`src/rtl/mem_port_arbiter_pkg.sv`:
```
// Shared types and defaults for the unified memory port arbiter.
// Requester ids, the in-flight read tag, default latency/fairness limits.
package riscv_mem_pkg;

  localparam logic REQ_IF = 1'b0;
  localparam logic REQ_DM = 1'b1;

  localparam int RD_LATENCY_DEF   = 2;
  localparam int STARVE_LIMIT_DEF = 4;
  localparam int STARVE_W         = 4;

  typedef struct packed {
    logic valid;
    logic owner;
  } tag_t;

  localparam tag_t TAG_NONE = '{
    valid: 1'b0,
    owner: REQ_IF
  };

  function automatic tag_t read_tag(
    input logic owner
  );
    return '{valid: 1'b1, owner: owner};
  endfunction

endpackage

```
`src/rtl/mem_port_arbiter_if.sv`:
```
// Bus bundle between the fetch/memory stages, the arbiter and the RAM.
// slave: arbiter view. master: datapath + RAM view.
interface mem_port_arbiter_if #(
  parameter int ADDR_W = 32,
  parameter int DATA_W = 32
);

  logic                  if_req;
  logic [ADDR_W-1:0]     if_addr;
  logic                  if_gnt;
  logic                  if_rvalid;
  logic [DATA_W-1:0]     if_rdata;

  logic                  dm_req;
  logic                  dm_we;
  logic [DATA_W/8-1:0]   dm_be;
  logic [ADDR_W-1:0]     dm_addr;
  logic [DATA_W-1:0]     dm_wdata;
  logic                  dm_gnt;
  logic                  dm_rvalid;
  logic [DATA_W-1:0]     dm_rdata;

  logic                  ram_en;
  logic [DATA_W/8-1:0]   ram_we;
  logic [ADDR_W-3:0]     ram_addr;
  logic [DATA_W-1:0]     ram_wdata;
  logic [DATA_W-1:0]     ram_rdata;

  logic                  stall_f;
  logic                  stall_m;

  modport slave (
    input  if_req,
    input  if_addr,
    output if_gnt,
    output if_rvalid,
    output if_rdata,
    input  dm_req,
    input  dm_we,
    input  dm_be,
    input  dm_addr,
    input  dm_wdata,
    output dm_gnt,
    output dm_rvalid,
    output dm_rdata,
    output ram_en,
    output ram_we,
    output ram_addr,
    output ram_wdata,
    input  ram_rdata,
    output stall_f,
    output stall_m
  );

  modport master (
    output if_req,
    output if_addr,
    input  if_gnt,
    input  if_rvalid,
    input  if_rdata,
    output dm_req,
    output dm_we,
    output dm_be,
    output dm_addr,
    output dm_wdata,
    input  dm_gnt,
    input  dm_rvalid,
    input  dm_rdata,
    input  ram_en,
    input  ram_we,
    input  ram_addr,
    input  ram_wdata,
    output ram_rdata,
    input  stall_f,
    input  stall_m
  );

endinterface

```
`src/rtl/mem_port_arbiter_tag_pipe.sv`:
```
// mem_tag_pipe: DEPTH-stage shift register of read tags.
// Ports: clk, reset (async, high), tag_in, tag_out (DEPTH cycles later).
module mem_tag_pipe
  import riscv_mem_pkg::*;
#(
  parameter int DEPTH = RD_LATENCY_DEF
) (
  input  logic clk,
  input  logic reset,
  input  tag_t tag_in,
  output tag_t tag_out
);

  tag_t pipe [DEPTH];

  always_ff @(posedge clk or posedge reset) begin
    if (reset) begin
      for (int i = 0; i < DEPTH; i++) begin
        pipe[i] <= TAG_NONE;
      end
    end else begin
      pipe[0] <= tag_in;
      for (int i = 1; i < DEPTH; i++) begin
        pipe[i] <= pipe[i-1];
      end
    end
  end

  assign tag_out = pipe[DEPTH-1];

endmodule

```
`src/rtl/mem_port_arbiter.sv`:
```
// Shares one single-port RAM between fetch and data-memory stages.
// Ports: clk, reset (async, high), bus (slave: requests, RAM, stalls).
module mem_port_arbiter
  import riscv_mem_pkg::*;
#(
  parameter int ADDR_W       = 32,
  parameter int DATA_W       = 32,
  parameter int RD_LATENCY   = RD_LATENCY_DEF,
  parameter int STARVE_LIMIT = STARVE_LIMIT_DEF
) (
  input logic              clk,
  input logic              reset,
  mem_port_arbiter_if.slave bus
);

  localparam int BE_W = DATA_W / 8;

  localparam logic [STARVE_W-1:0] LIMIT =
    STARVE_W'(STARVE_LIMIT);

  logic [STARVE_W-1:0] starve_cnt;
  logic [STARVE_W-1:0] starve_nxt;
  logic                starve_full;

  logic dm_win;
  logic if_win;

  logic              ram_en;
  logic [BE_W-1:0]   ram_we;
  logic [ADDR_W-3:0] ram_addr;
  logic [DATA_W-1:0] ram_wdata;

  tag_t tag_in;
  tag_t tag_out;
  logic if_hit;
  logic dm_hit;

  // Byte offset is dropped: every access is a full word.
  logic unused_offset;
  assign unused_offset =
    ^{bus.if_addr[1:0], bus.dm_addr[1:0]};

  assign starve_full = (starve_cnt == LIMIT);

  // Data side has priority until fetch has
  // waited LIMIT data grants in a row.
  always_comb begin
    dm_win = 1'b0;
    if_win = 1'b0;
    if (!reset) begin
      dm_win = bus.dm_req &&
               !(bus.if_req && starve_full);
      if_win = bus.if_req && !dm_win;
    end
  end

  always_comb begin
    starve_nxt = starve_cnt;
    if (!bus.if_req || if_win) begin
      starve_nxt = '0;
    end else if (dm_win && !starve_full) begin
      starve_nxt = starve_cnt + STARVE_W'(1);
    end
  end

  always_ff @(posedge clk or posedge reset) begin
    if (reset) begin
      starve_cnt <= '0;
    end else begin
      starve_cnt <= starve_nxt;
    end
  end

  // RAM command for the winner; stores need no tag.
  always_comb begin
    ram_en    = 1'b0;
    ram_we    = '0;
    ram_addr  = '0;
    ram_wdata = '0;
    tag_in    = TAG_NONE;
    unique case (1'b1)
      dm_win: begin
        ram_en   = 1'b1;
        ram_addr = bus.dm_addr[ADDR_W-1:2];
        if (bus.dm_we) begin
          ram_we    = bus.dm_be;
          ram_wdata = bus.dm_wdata;
        end else begin
          tag_in = read_tag(REQ_DM);
        end
      end
      if_win: begin
        ram_en   = 1'b1;
        ram_addr = bus.if_addr[ADDR_W-1:2];
        tag_in   = read_tag(REQ_IF);
      end
      default: ;
    endcase
  end

  mem_tag_pipe #(
    .DEPTH (RD_LATENCY)
  ) u_tags (
    .clk     (clk),
    .reset   (reset),
    .tag_in  (tag_in),
    .tag_out (tag_out)
  );

  assign if_hit = tag_out.valid &&
                  (tag_out.owner == REQ_IF);
  assign dm_hit = tag_out.valid &&
                  (tag_out.owner == REQ_DM);

  assign bus.if_gnt    = if_win;
  assign bus.dm_gnt    = dm_win;
  assign bus.if_rvalid = if_hit;
  assign bus.dm_rvalid = dm_hit;
  assign bus.if_rdata  = if_hit ? bus.ram_rdata : '0;
  assign bus.dm_rdata  = dm_hit ? bus.ram_rdata : '0;

  assign bus.ram_en    = ram_en;
  assign bus.ram_we    = ram_we;
  assign bus.ram_addr  = ram_addr;
  assign bus.ram_wdata = ram_wdata;

  assign bus.stall_f = !reset && bus.if_req && !if_win;
  assign bus.stall_m = !reset && bus.dm_req && !dm_win;

endmodule

```
`src/flat_wrapper.sv`:
```
// flat-port wrapper written by rule: the top's interface ports become plain ports
module mem_port_arbiter_flat import riscv_mem_pkg::*;
#(
  parameter int ADDR_W       = 32,
  parameter int DATA_W       = 32,
  parameter int RD_LATENCY   = RD_LATENCY_DEF,
  parameter int STARVE_LIMIT = STARVE_LIMIT_DEF
)
  (clk, reset, bus_if_req, bus_if_addr, bus_if_gnt, bus_if_rvalid, bus_if_rdata, bus_dm_req, bus_dm_we, bus_dm_be, bus_dm_addr, bus_dm_wdata, bus_dm_gnt, bus_dm_rvalid, bus_dm_rdata, bus_ram_en, bus_ram_we, bus_ram_addr, bus_ram_wdata, bus_ram_rdata, bus_stall_f, bus_stall_m);
  mem_port_arbiter_if #(.ADDR_W(ADDR_W), .DATA_W(DATA_W)) bus_i ();
  input logic clk;
  input logic reset;
  input wire logic [$bits(bus_i.if_req)-1:0] bus_if_req;
  input wire logic [$bits(bus_i.if_addr)-1:0] bus_if_addr;
  output wire logic [$bits(bus_i.if_gnt)-1:0] bus_if_gnt;
  output wire logic [$bits(bus_i.if_rvalid)-1:0] bus_if_rvalid;
  output wire logic [$bits(bus_i.if_rdata)-1:0] bus_if_rdata;
  input wire logic [$bits(bus_i.dm_req)-1:0] bus_dm_req;
  input wire logic [$bits(bus_i.dm_we)-1:0] bus_dm_we;
  input wire logic [$bits(bus_i.dm_be)-1:0] bus_dm_be;
  input wire logic [$bits(bus_i.dm_addr)-1:0] bus_dm_addr;
  input wire logic [$bits(bus_i.dm_wdata)-1:0] bus_dm_wdata;
  output wire logic [$bits(bus_i.dm_gnt)-1:0] bus_dm_gnt;
  output wire logic [$bits(bus_i.dm_rvalid)-1:0] bus_dm_rvalid;
  output wire logic [$bits(bus_i.dm_rdata)-1:0] bus_dm_rdata;
  output wire logic [$bits(bus_i.ram_en)-1:0] bus_ram_en;
  output wire logic [$bits(bus_i.ram_we)-1:0] bus_ram_we;
  output wire logic [$bits(bus_i.ram_addr)-1:0] bus_ram_addr;
  output wire logic [$bits(bus_i.ram_wdata)-1:0] bus_ram_wdata;
  input wire logic [$bits(bus_i.ram_rdata)-1:0] bus_ram_rdata;
  output wire logic [$bits(bus_i.stall_f)-1:0] bus_stall_f;
  output wire logic [$bits(bus_i.stall_m)-1:0] bus_stall_m;
  assign bus_i.if_req = bus_if_req;
  assign bus_i.if_addr = bus_if_addr;
  assign bus_if_gnt = bus_i.if_gnt;
  assign bus_if_rvalid = bus_i.if_rvalid;
  assign bus_if_rdata = bus_i.if_rdata;
  assign bus_i.dm_req = bus_dm_req;
  assign bus_i.dm_we = bus_dm_we;
  assign bus_i.dm_be = bus_dm_be;
  assign bus_i.dm_addr = bus_dm_addr;
  assign bus_i.dm_wdata = bus_dm_wdata;
  assign bus_dm_gnt = bus_i.dm_gnt;
  assign bus_dm_rvalid = bus_i.dm_rvalid;
  assign bus_dm_rdata = bus_i.dm_rdata;
  assign bus_ram_en = bus_i.ram_en;
  assign bus_ram_we = bus_i.ram_we;
  assign bus_ram_addr = bus_i.ram_addr;
  assign bus_ram_wdata = bus_i.ram_wdata;
  assign bus_i.ram_rdata = bus_ram_rdata;
  assign bus_stall_f = bus_i.stall_f;
  assign bus_stall_m = bus_i.stall_m;
  mem_port_arbiter #(.ADDR_W(ADDR_W), .DATA_W(DATA_W), .RD_LATENCY(RD_LATENCY), .STARVE_LIMIT(STARVE_LIMIT)) u_core (.clk(clk), .reset(reset), .bus(bus_i));
endmodule
```
`config.mk`:
```
export PLATFORM = asap7
export DESIGN_NAME = mem_port_arbiter_flat
export DESIGN_NICKNAME = d
export VERILOG_FILES = /design/src/rtl/mem_port_arbiter_pkg.sv /design/src/rtl/mem_port_arbiter_if.sv /design/src/rtl/mem_port_arbiter_tag_pipe.sv /design/src/rtl/mem_port_arbiter.sv /design/src/flat_wrapper.sv
export SDC_FILE = /design/constraint.sdc
export NUM_CORES = 1
export LEC_CHECK = 0
export BUFFER_PORTS_ARGS = -buffer_cell BUFx3_ASAP7_75t_R
export CORE_MARGIN = 2
export CORE_UTILIZATION = 31
export CORNER = BC
export DETAILED_ROUTE_END_ITERATION = 12
export PLACE_DENSITY = 0.79
export SLEW_MARGIN = 20
export SYNTH_ARGS = -nofsm -noshare
export SYNTH_HDL_FRONTEND = slang
export SYNTH_HIERARCHICAL = 1
export SYNTH_MINIMUM_KEEP_SIZE = 0
export SYNTH_SLANG_ARGS = --single-unit
```
`constraint.sdc`:
```
# times in ps, capacitances in fF
create_clock -name clk -period 220 [get_ports clk]
set_input_delay 55 -clock clk [delete_from_list [all_inputs] [get_ports clk]]
set_output_delay 55 -clock clk [all_outputs]
set_load 1 [all_outputs]
```
==> reports/metrics.cfg, run 1 <==
[status]
status=complete, but fails checks
failed_checks=negative setup slack

[layout]
syn2layout_area_growth_pct=96.3
fillers=530
diodes=0
nets=688
drive_above_1_share_pct=69.4
final_cells=617

[worst_setup_path]
cp_data_arrival_time_ps=197
critical_path.max_stage_delay_ps=49
crit_buf_inv=2
ff2ff_setup_slack_ps=49
critPathMaxFanout=15
critPathLaunchType=register
critical_path.top_delay_family=simple AND/OR/NAND/NOR gates
critPathKind=reg2out
crit_chain=NAND3x1, OA31x2, BUFx12f, AND3x1, OR2x2, BUFx3
worst_setup_path_end_kind=output port
required_ps=165
cp_slowest_cell=DFFASRHQNx1

[route]
first_pass_iters=3
dr.first_iter.drc_count=77
vias=3704
wl_um=1520
drc_errors=0
drt-wirelength-per-cell_um=2.46
antenna_left=0
vias_per_cell=6.00

[sta]
relSlewSlack_pct=81.1
setup_ws_ps=-31.6
timing.hold.ws_ps=34.9
rsz0062_at_grt=true
slew_viol_final=0
fin_crit_sh_pct=114
skew_ps=1.32
setup_viol=69
hold_viol=0
final.min_clock_period_ps=252
worstMarginPinSlew_ps=60.4
max_freq_ghz=3.97

[power]
power.density_nw_per_um2=6070
power.internal_mw=0.211
ir_drop_uv=1610
seqPwrFrac_pct=11.9
combPwrFrac_pct=76.9
total_leakage_power_nw=41.4
p_sw_mw=0.112
p_clk_share_pct=11.2
switching_share_pct=34.7

[yosys]
yosys-top-cells-area=AND3x1, AND2x2, DFFASRHQNx1, OR2x2, BUFx2
synth_top_area_share_pct=42.7
syn_area_sq_um=27.1
synth_area_per_cell_sq_um=0.0973
synth_top_cells_by_count=AND3x1, AND2x2, OR2x2
yosysMostFrequentCell=AND3x1
ys_seq_area_share_pct=11.2
yosysUniqueCellTypes=22
synth_cells=278
synthFlopType=DFFASRHQNx1
ys_ff_latch=8
synthArstFlopShare_pct=100
yosysWarnings=34
synth_top_cell_by_area=AND3x1

[floorplanning]
io-pin-count=274
dieArea_sq_um=178
design.core.area_sq_um=85.3
start_util_pct=31.7
die_h_um=13.3
die_x_um=13.3
rows=34

[cts]
postCtsHoldBufs=0
cts_tree=done
clock_sinks=8
cts_buffer_depth=2
clockRootBuffer=BUFx2
htree_levels=1
cts-buffers-inserted=3
clock_latency_ps=27
clk_pin_slew_ps=11

[placement]
dp_hpwl_um=1350
gp_congestion=0.627
dp_cells=610
io_buffer_count=269

[global_routing]
grt_first_pass_wirelength_um=2150
first_global_vias=3634
grt.overflow.total=0
grt_start_max_net_pins=34
grt_usage_pct=9.63

[run]
drv_cap=0

[worst_hold_path]
hold_path_class=reg2reg

-- registers in the layout, summed over array words and instances, names as in the netlist --
| signal | flops |
|---|---|
| u_core/u_tags/tag_out | 2 |
| u_core/starve_cnt | 4 |
| u_core/u_tags/pipe | 2 |
-- per-layer routing --
layer  track usage [%]  part of all wire, %  up-vias  wire, um
M5                5.11                  9.4        0       143
M2                15.0                   29     1755       438
M4                12.4                   24      113       369
M3                16.0                   37      357       564
M1                   -                    -     1479         -
M7                   0                    0        -         0
M6                   0                    0        0         0
-- cells by family after synthesis --
kind of cell | Yosys count | synth area share, %
other cells | 2 | 0.323
compound gates | 10 | 4.58
simple gates | 211 | 69.5
flops | 8 | 11.2
buf+inv | 47 | 14.4
-- through the flow --
| step | TNS, ps | cell area (sq um) | utilization (%) | total power, mW | setup slack, ps |
|---|---|---|---|---|---|
| 5_1_grt | -2272 | 53.1 | 62.3 | 0.334 | -37.0 |
| 2_1_floorplan | 0 | 27.3 | - | 0.146 | 0.452 |
| 6_report | -1905 | 53.1 | 62.3 | 0.322 | -31.6 |
| 3_5_place_dp | -971 | 51.9 | 60.9 | 0.283 | -17.5 |
| 4_1_cts | -1709 | 52.9 | 62.0 | 0.323 | -29.1 |
| 3_3_place_gp | -896 | 51.9 | 60.9 | 0.281 | -16.8 |
-- final cells by class --
class | count | area, sq um | share of cell area, %
Timing Repair Buffer | 293 | 26.4 | 49.6
Clock buffer | 3 | 0.219 | 0.412
Tap cell | 68 | 1.98 | 3.73
Multi-Input combinational cell | 223 | 20.4 | 38.4
Inverter | 14 | 0.758 | 1.43
Sequential cell | 8 | 3.03 | 5.71
Tie cell | 8 | 0.350 | 0.659
-- path summary, 6_finish.rpt --
path | cells past startpoint | startpoint | endpoint
max | 6 | u_core/starve_cnt[0]$_DFFE_PP0P_ | bus_ram_addr[13]
min | 1 | u_core/u_tags/pipe[3]$_DFF_PP0_ | u_core/u_tags/tag_out[1]$_DFF_PP0_
max reg2reg | 5 | u_core/starve_cnt[0]$_DFFE_PP0P_ | u_core/starve_cnt[2]$_DFFE_PP0P_
min reg2reg | 1 | u_core/u_tags/pipe[3]$_DFF_PP0_ | u_core/u_tags/tag_out[1]$_DFF_PP0_
max in group asynchronous | 4 | reset | u_core/starve_cnt[2]$_DFFE_PP0P_
min in group asynchronous | 3 | reset | u_core/u_tags/pipe[3]$_DFF_PP0_
-- what timing repair did --
action	CTS	global route
resized for setup	8	3
hold endpoints to repair	0	0
setup buffers	0	1
endpoints found under the setup margin	69	96
pin swaps	3	0
cloned	2	1
-- layout by cell type, fill, tap and decap left out --
| cell type | synthesis | final |
|---|---|---|
| INVx1 | 9 | 9 |
| BUFx4f | 0 | 1 |
| OR3x2 | 1 | 1 |
| INVx3 | 5 | 5 |
| OA31x2 | 1 | 1 |
| OR3x1 | 1 | 1 |
| AO32x1 | 2 | 2 |
| NAND3x1 | 1 | 1 |
| BUFx2 | 23 | 3 |
| AND3x1 | 132 | 132 |
| OR2x2 | 30 | 30 |
| DFFASRHQNx1 | 8 | 8 |
| AO31x2 | 1 | 1 |
| AND3x2 | 0 | 1 |
| NAND2x1 | 1 | 1 |
| BUFx3 | 0 | 282 |
| AND3x4 | 1 | 2 |
| AND2x4 | 2 | 3 |
| AND4x1 | 1 | 1 |
| BUFx12f | 0 | 1 |
| AND2x2 | 40 | 39 |
| BUFx6f | 10 | 9 |
| AO21x1 | 4 | 4 |
| OR4x1 | 1 | 1 |
| OA21x2 | 2 | 2 |
| TIEHIx1 | 2 | 8 |
-- power by group through the flow --
stage | Sequential [mW] | Clock (mW) | Combinational (mW)
2_1_floorplan | 0.0395 | 0 | 0.107
3_3_place_gp | 0.0391 | 0 | 0.242
3_5_place_dp | 0.0391 | 0 | 0.244
4_1_cts | 0.0384 | 0.0360 | 0.248
5_1_grt | 0.0384 | 0.0380 | 0.258
6_report | 0.0384 | 0.0361 | 0.248
(Power assumes the default switching activity.)
==> run 2, diff against run 1 <==
BUFFER_PORTS_ARGS = -buffer_cell BUFx2_ASAP7_75t_R   (was -buffer_cell BUFx3_ASAP7_75t_R)
CORE_UTILIZATION = 24   (was 31)
PLACE_DENSITY = 0.7   (was 0.79)
SYNTH_HIERARCHICAL = unset   (was 1)
SYNTH_MINIMUM_KEEP_SIZE = unset   (was 0)
==> reports/metrics.cfg, run 2 <==
[status]
status=complete, but fails checks
failed_checks=negative setup slack

[yosys]
ys_ff_latch=8  ; unchanged
yosys-top-cells-area=AND3x1, AO22x1, AND2x2, DFFASRHQNx1, BUFx2
synthArstFlopShare_pct=100  ; unchanged
synthFlopType=DFFASRHQNx1
synth_cells=201  ; -28%
syn_area_sq_um=21.3  ; -21%
yosysWarnings=1  ; -97%
synth_top_area_share_pct=28.7  ; -14 points
synth_top_cells_by_count=AND3x1, AND2x2, AO22x1
yosysUniqueCellTypes=24  ; +9.1%
synth_top_cell_by_area=AND3x1
yosysMostFrequentCell=AND3x1
synth_area_per_cell_sq_um=0.106  ; +9.1%
ys_seq_area_share_pct=14.2  ; +3.0 points

[sta]
setup_tns_ps=-1922  ; -17.2 ps
max_freq_ghz=3.93  ; -1.2%
rsz0062_at_grt=true
final.min_clock_period_ps=255  ; +3.01 ps
timing.hold.ws_ps=29.8  ; -5.08 ps
hold_viol=0  ; unchanged
slew_viol_final=0  ; unchanged
worstMarginPinSlew_ps=61.1  ; +0.682 ps
relSlewSlack_pct=80.9  ; -0.21 points
skew_ps=1.54  ; +0.220 ps
setup_ws_ps=-34.6  ; -3.01 ps
setup_viol=68  ; -1.4%
fin_crit_sh_pct=116  ; +1.4 points

[layout]
final_cell_mix=BUFx2, AND3x1, BUFx3
largest_reg_flops=4  ; unchanged
final_cells=550  ; -11%
syn2layout_area_growth_pct=110
largest-register=u_core.starve_cnt
diodes=0  ; unchanged
design_area_sq_um=44.9  ; -16%
drive_above_1_share_pct=73.2  ; +3.8 points
nets=621  ; -9.7%
fin_util_pct=52.3  ; -10 points
layout_commonest_cell=BUFx2

[route]
first_pass_iters=4  ; +1
wl_um=1370  ; -9.8%
drt-wirelength-per-cell_um=2.49  ; +1.2%
vias_per_cell=5.83  ; -2.9%
dr.first_iter.drc_count=69  ; -10%
antenna_left=0  ; unchanged
drc_errors=0  ; unchanged
vias=3206  ; -13%

[worst_setup_path]
crit_chain=NAND2x2, OR3x1, OA21x2, BUFx6f, AO22x1, BUFx2
cp_data_arrival_time_ps=200  ; +3 ps
cp_slowest_cell=DFFASRHQNx1
critPathKind=reg2out
worst_setup_path_end_kind=output port
critPathLaunchType=register
critical_path.max_stage_delay_ps=49  ; about the same
required_ps=165  ; about the same
critPathMaxFanout=31  ; +16

[placement]
io_buffer_count=269  ; unchanged
dp_hpwl_um=1210  ; -11%
dp_cells=541  ; -11%
dp_slack_ps=-5.77  ; +11.8 ps
post_dp_cell_area_sq_um=43.2  ; -17%
gp_congestion=0.601  ; -4.1%

[run]
drv_cap=0  ; unchanged

[cts]
clockRootBuffer=BUFx2
htree_levels=1  ; unchanged
clock_latency_ps=28  ; about the same
cts-buffers-inserted=3  ; unchanged
clock_sinks=8  ; unchanged
cts_buffer_depth=2  ; unchanged
cts_tree=done
clk_pin_slew_ps=11  ; about the same
postCtsHoldBufs=0  ; unchanged

[power]
total_leakage_power_nw=29.5  ; -29%
totalPowerFinal_mw=0.256  ; -20%
ir_drop_uv=1250  ; -22%
power.density_nw_per_um2=5710  ; -5.9%

[floorplanning]
dieArea_sq_um=180  ; +1.3%
rows=34  ; unchanged
die_h_um=13.4  ; +0.65%
die_x_um=13.4  ; +0.65%
io-pin-count=274  ; unchanged
start_util_pct=24.9  ; -6.8 points
design.core.area_sq_um=85.8  ; +0.58%

[global_routing]
grt_first_pass_wirelength_um=1910  ; -11%
grt.overflow.total=0  ; unchanged
grt_usage_pct=8.49  ; -1.1 points
first_global_vias=3178  ; -13%
grt_start_max_net_pins=34  ; unchanged

[worst_hold_path]
hold_path_class=reg2reg

## run 2: cell types whose count changed in the layout (fill, tap and decap cells not counted), moves of 2 or more
cell,before,now
BUFx2,3,242
BUFx3,282,45
AND3x1,132,70
OR2x2,30,1
AO22x1,0,27
AO21x1,4,0
INVx3,5,1
NOR2x1,0,4
AO22x2,0,3
AND2x4,3,1
AND3x4,2,0
INVx1,9,7
OA21x2,2,4
## run 2: timing repair
item / 4_1_cts / 5_1_grt
pin swaps: 0 / 3
resized for setup: 34 / 12
endpoints found under the setup margin: 68 / 76
gates cloned: 2 / 1
setup buffers: 2 / 1
## run 2: path summary, 6_finish.rpt
path	startpoint	cells past startpoint	endpoint	slack [ps]
setup / recovery	u_core.starve_cnt[1]$_DFFE_PP0P_	6	bus_ram_addr[21]	-35
hold / removal	u_core.u_tags.pipe[3]$_DFF_PP0_	1	u_core.u_tags.tag_out[1]$_DFF_PP0_	30
setup reg to reg	u_core.starve_cnt[3]$_DFFE_PP0P_	6	u_core.u_tags.pipe[3]$_DFF_PP0_	55
hold reg to reg	u_core.u_tags.pipe[3]$_DFF_PP0_	1	u_core.u_tags.tag_out[1]$_DFF_PP0_	30
max in group asynchronous	reset	3	u_core.u_tags.pipe[2]$_DFF_PP0_	164
min in group asynchronous	reset	3	u_core.starve_cnt[3]$_DFFE_PP0P_	41
## run 2: logic make-up after synthesis
family | Yosys count | synth area share (%)
flops | 8 | 14.2
simple gates | 119 | 49.7
other cells | 1 | 0.205
compound gates | 40 | 24.0
xor+xnor | 1 | 0.751
buf+inv | 32 | 11.1
## run 2: worst max-delay path: cells and delay by family (launching register included)
family / cells / cell delay (ps)
flops: 1 / 49
compound gates: 2 / 46
simple gates: 2 / 35
buf+inv: 2 / 34
## run 2: area by class of cell
| cell class | count | area, sq um |
|---|---|---|
| fillers | 443 | 40.9 |
| tie cells | 8 | 0.350 |
| well taps | 68 | 1.98 |
| multi-input cells | 160 | 16.1 |
| inverters | 9 | 0.437 |
| flip-flops and latches | 8 | 3.03 |
| clock buffers | 3 | 0.219 |
| repair buffers | 294 | 22.8 |
## run 2: power breakdown
part | internal, mW | switching [mW]
Combinational | 0.109 | 0.0737
Clock | 0.0182 | 0.0179
Sequential | 0.0363 | 0.00122
Total | 0.164 | 0.0928
## run 2: per-layer routing
metal	part of all wire [%]	GRT usage, %	up-vias	wire length (um)
M1	-	-	1273	-
M2	26	12.9	1452	360
M3	34	12.6	383	467
M4	31	13.6	98	428
M5	8.0	4.18	0	110
M6	0	0	0	0
M7	0	0	-	0
==> run 3, diff against run 2 <==
PLACE_DENSITY = 0.68   (was 0.7)
clock period = 260 ps   (was 220 ps; I/O delays follow)
==> reports/metrics.cfg, run 3 (same netlist as run 2, synthesis figures left out) <==
[layout]
nets=610  ; -1.8%
layout_commonest_cell=BUFx2
final_cell_mix=BUFx2, AND3x1, BUFx3
fin_util_pct=51.1  ; -1.3 points
syn2layout_area_growth_pct=105
drive_above_1_share_pct=71.8  ; -1.5 points
largest_reg_flops=4  ; unchanged
diodes=0  ; unchanged
design_area_sq_um=43.8  ; -2.4%
largest-register=u_core.starve_cnt
final_cells=539  ; -2.0%

[cts]
htree_levels=1  ; unchanged
cts_buffer_depth=2  ; unchanged
clockRootBuffer=BUFx2
clk_pin_slew_ps=11  ; about the same
clock_latency_ps=28  ; about the same
cts_tree=done
clock_sinks=8  ; unchanged
postCtsHoldBufs=0  ; unchanged
cts-buffers-inserted=3  ; unchanged

[placement]
dp_cells=533  ; -1.5%
dp_slack_ps=11.5  ; +17.3 ps
gp_congestion=0.595  ; -0.96%
post_dp_cell_area_sq_um=42.4  ; -1.8%
io_buffer_count=269  ; unchanged
dp_hpwl_um=1180  ; -2.1%

[floorplanning]
design.core.area_sq_um=85.8  ; unchanged
start_util_pct=24.9  ; unchanged
rows=34  ; unchanged
dieArea_sq_um=180  ; unchanged
die_x_um=13.4  ; unchanged
io-pin-count=274  ; unchanged
die_h_um=13.4  ; unchanged

[route]
drt-wirelength-per-cell_um=2.45  ; -1.6%
antenna_left=0  ; unchanged
wl_m3_um=447  ; -4.3%
wl_m2_um=361  ; +0.28%
vias_per_cell=5.91  ; +1.3%
first_pass_iters=3  ; -1
dr_wl_m4_um=401  ; -6.3%
wl_um=1320  ; -3.6%
vias=3184  ; -0.69%
drc_errors=0  ; unchanged
dr.first_iter.drc_count=60  ; -13%

[global_routing]
first_global_vias=3096  ; -2.6%
grt_first_pass_wirelength_um=1850  ; -3.2%
grt.overflow.total=0  ; unchanged
grt_usage_pct=8.19  ; -0.30 points
grt_start_max_net_pins=38  ; +12%

[sta]
hold_viol=0  ; unchanged
max_freq_ghz=3.77
setup_ws_ps=-5.12  ; +29.5 ps
final.min_clock_period_ps=265
relSlewSlack_pct=70.6  ; -10 points
rsz0062_at_grt=true
setup_tns_ps=-153  ; +1769 ps
slew_viol_final=0  ; unchanged
skew_ps=1.34  ; -0.193 ps
worstMarginPinSlew_ps=94.1  ; +33.0 ps
fin_crit_sh_pct=102
timing.hold.ws_ps=31.4  ; +1.55 ps
setup_viol=53  ; -22%

[worst_setup_path]
cp_data_arrival_time_ps=200  ; about the same
required_ps=195  ; +30 ps
timing.rr.end=u_core.u_tags.pipe[3]$_DFF_PP0_
ff2ff_path_depth=6  ; unchanged
critPathMaxFanout=30  ; -3.2%
worst-path-stages=6  ; unchanged
endpoint=bus_ram_wdata[26]
rr_startpoint=u_core.starve_cnt[3]$_DFFE_PP0P_
critical_path.top_delay_family=simple AND/OR/NAND/NOR gates
critPathLaunchType=register
critPathKind=reg2out
crit_buf_inv=2  ; unchanged
worst_setup_path_end_kind=output port
cp_slowest_cell=DFFASRHQNx1
crit_chain=NAND2x2, OR3x1, OA21x2, BUFx12f, AND3x1, BUFx3
ff2ff_setup_slack_ps=87  ; +32 ps
critical_path.max_stage_delay_ps=49  ; about the same
startpoint=u_core.starve_cnt[1]$_DFFE_PP0P_

[power]
ir_drop_uv=969  ; -22%
total_leakage_power_nw=28.7  ; -2.8%
totalPowerFinal_mw=0.211  ; -18%
power.density_nw_per_um2=4820  ; -16%

[status]
failed_checks=negative setup slack
status=complete, but fails checks

[worst_hold_path]
hold_path_class=reg2reg

[run]
drv_cap=0  ; unchanged

## run 3: how the worst min path moves through the flow
stage,startpoint,end,slack (ps),cells after the start
2_1_floorplan,u_core.u_tags.pipe[2]$_DFF_PP0_,u_core.u_tags.tag_out[0]$_DFF_PP0_,31,1
5_1_grt,u_core.u_tags.pipe[2]$_DFF_PP0_,u_core.u_tags.tag_out[0]$_DFF_PP0_,33,1
6_report,u_core.u_tags.pipe[2]$_DFF_PP0_,u_core.u_tags.tag_out[0]$_DFF_PP0_,31,1
3_5_place_dp,u_core.u_tags.pipe[3]$_DFF_PP0_,u_core.u_tags.tag_out[1]$_DFF_PP0_,31,1
4_1_cts,u_core.u_tags.pipe[3]$_DFF_PP0_,u_core.u_tags.tag_out[1]$_DFF_PP0_,32,1
3_3_place_gp,u_core.u_tags.pipe[3]$_DFF_PP0_,u_core.u_tags.tag_out[1]$_DFF_PP0_,31,1
## run 3: cell type report
| type | count | area, sq um |
|---|---|---|
| timing repair buffer | 283 | 21.9 |
| sequential | 8 | 3.03 |
| multi-input combinational | 160 | 15.9 |
| tap | 68 | 1.98 |
| fill | 433 | 42.0 |
| inverter | 9 | 0.437 |
| tie | 8 | 0.350 |
| clock buffer | 3 | 0.219 |
## run 3: where the power goes
group	leakage (nW)	internal (mW)	switching, mW
combinational	27.7	0.0886	0.0603
sequential	0.833	0.0307	0.00105
clock	0.130	0.0154	0.0150
## run 3: layer usage
layer	share of wire (%)	global-route usage (%)
M4	30	12.9
M5	8.1	4.11
M2	27	12.5
M3	34	12.2
M7	0	0
M6	0	0
## run 3: what timing repair did
action                                  in CTS  in global routing
setup buffers                                0                  2
endpoints found under the setup margin      44                 63
gates resized for setup                      0                 44
pin swaps                                    0                  1
cloned                                       0                  1
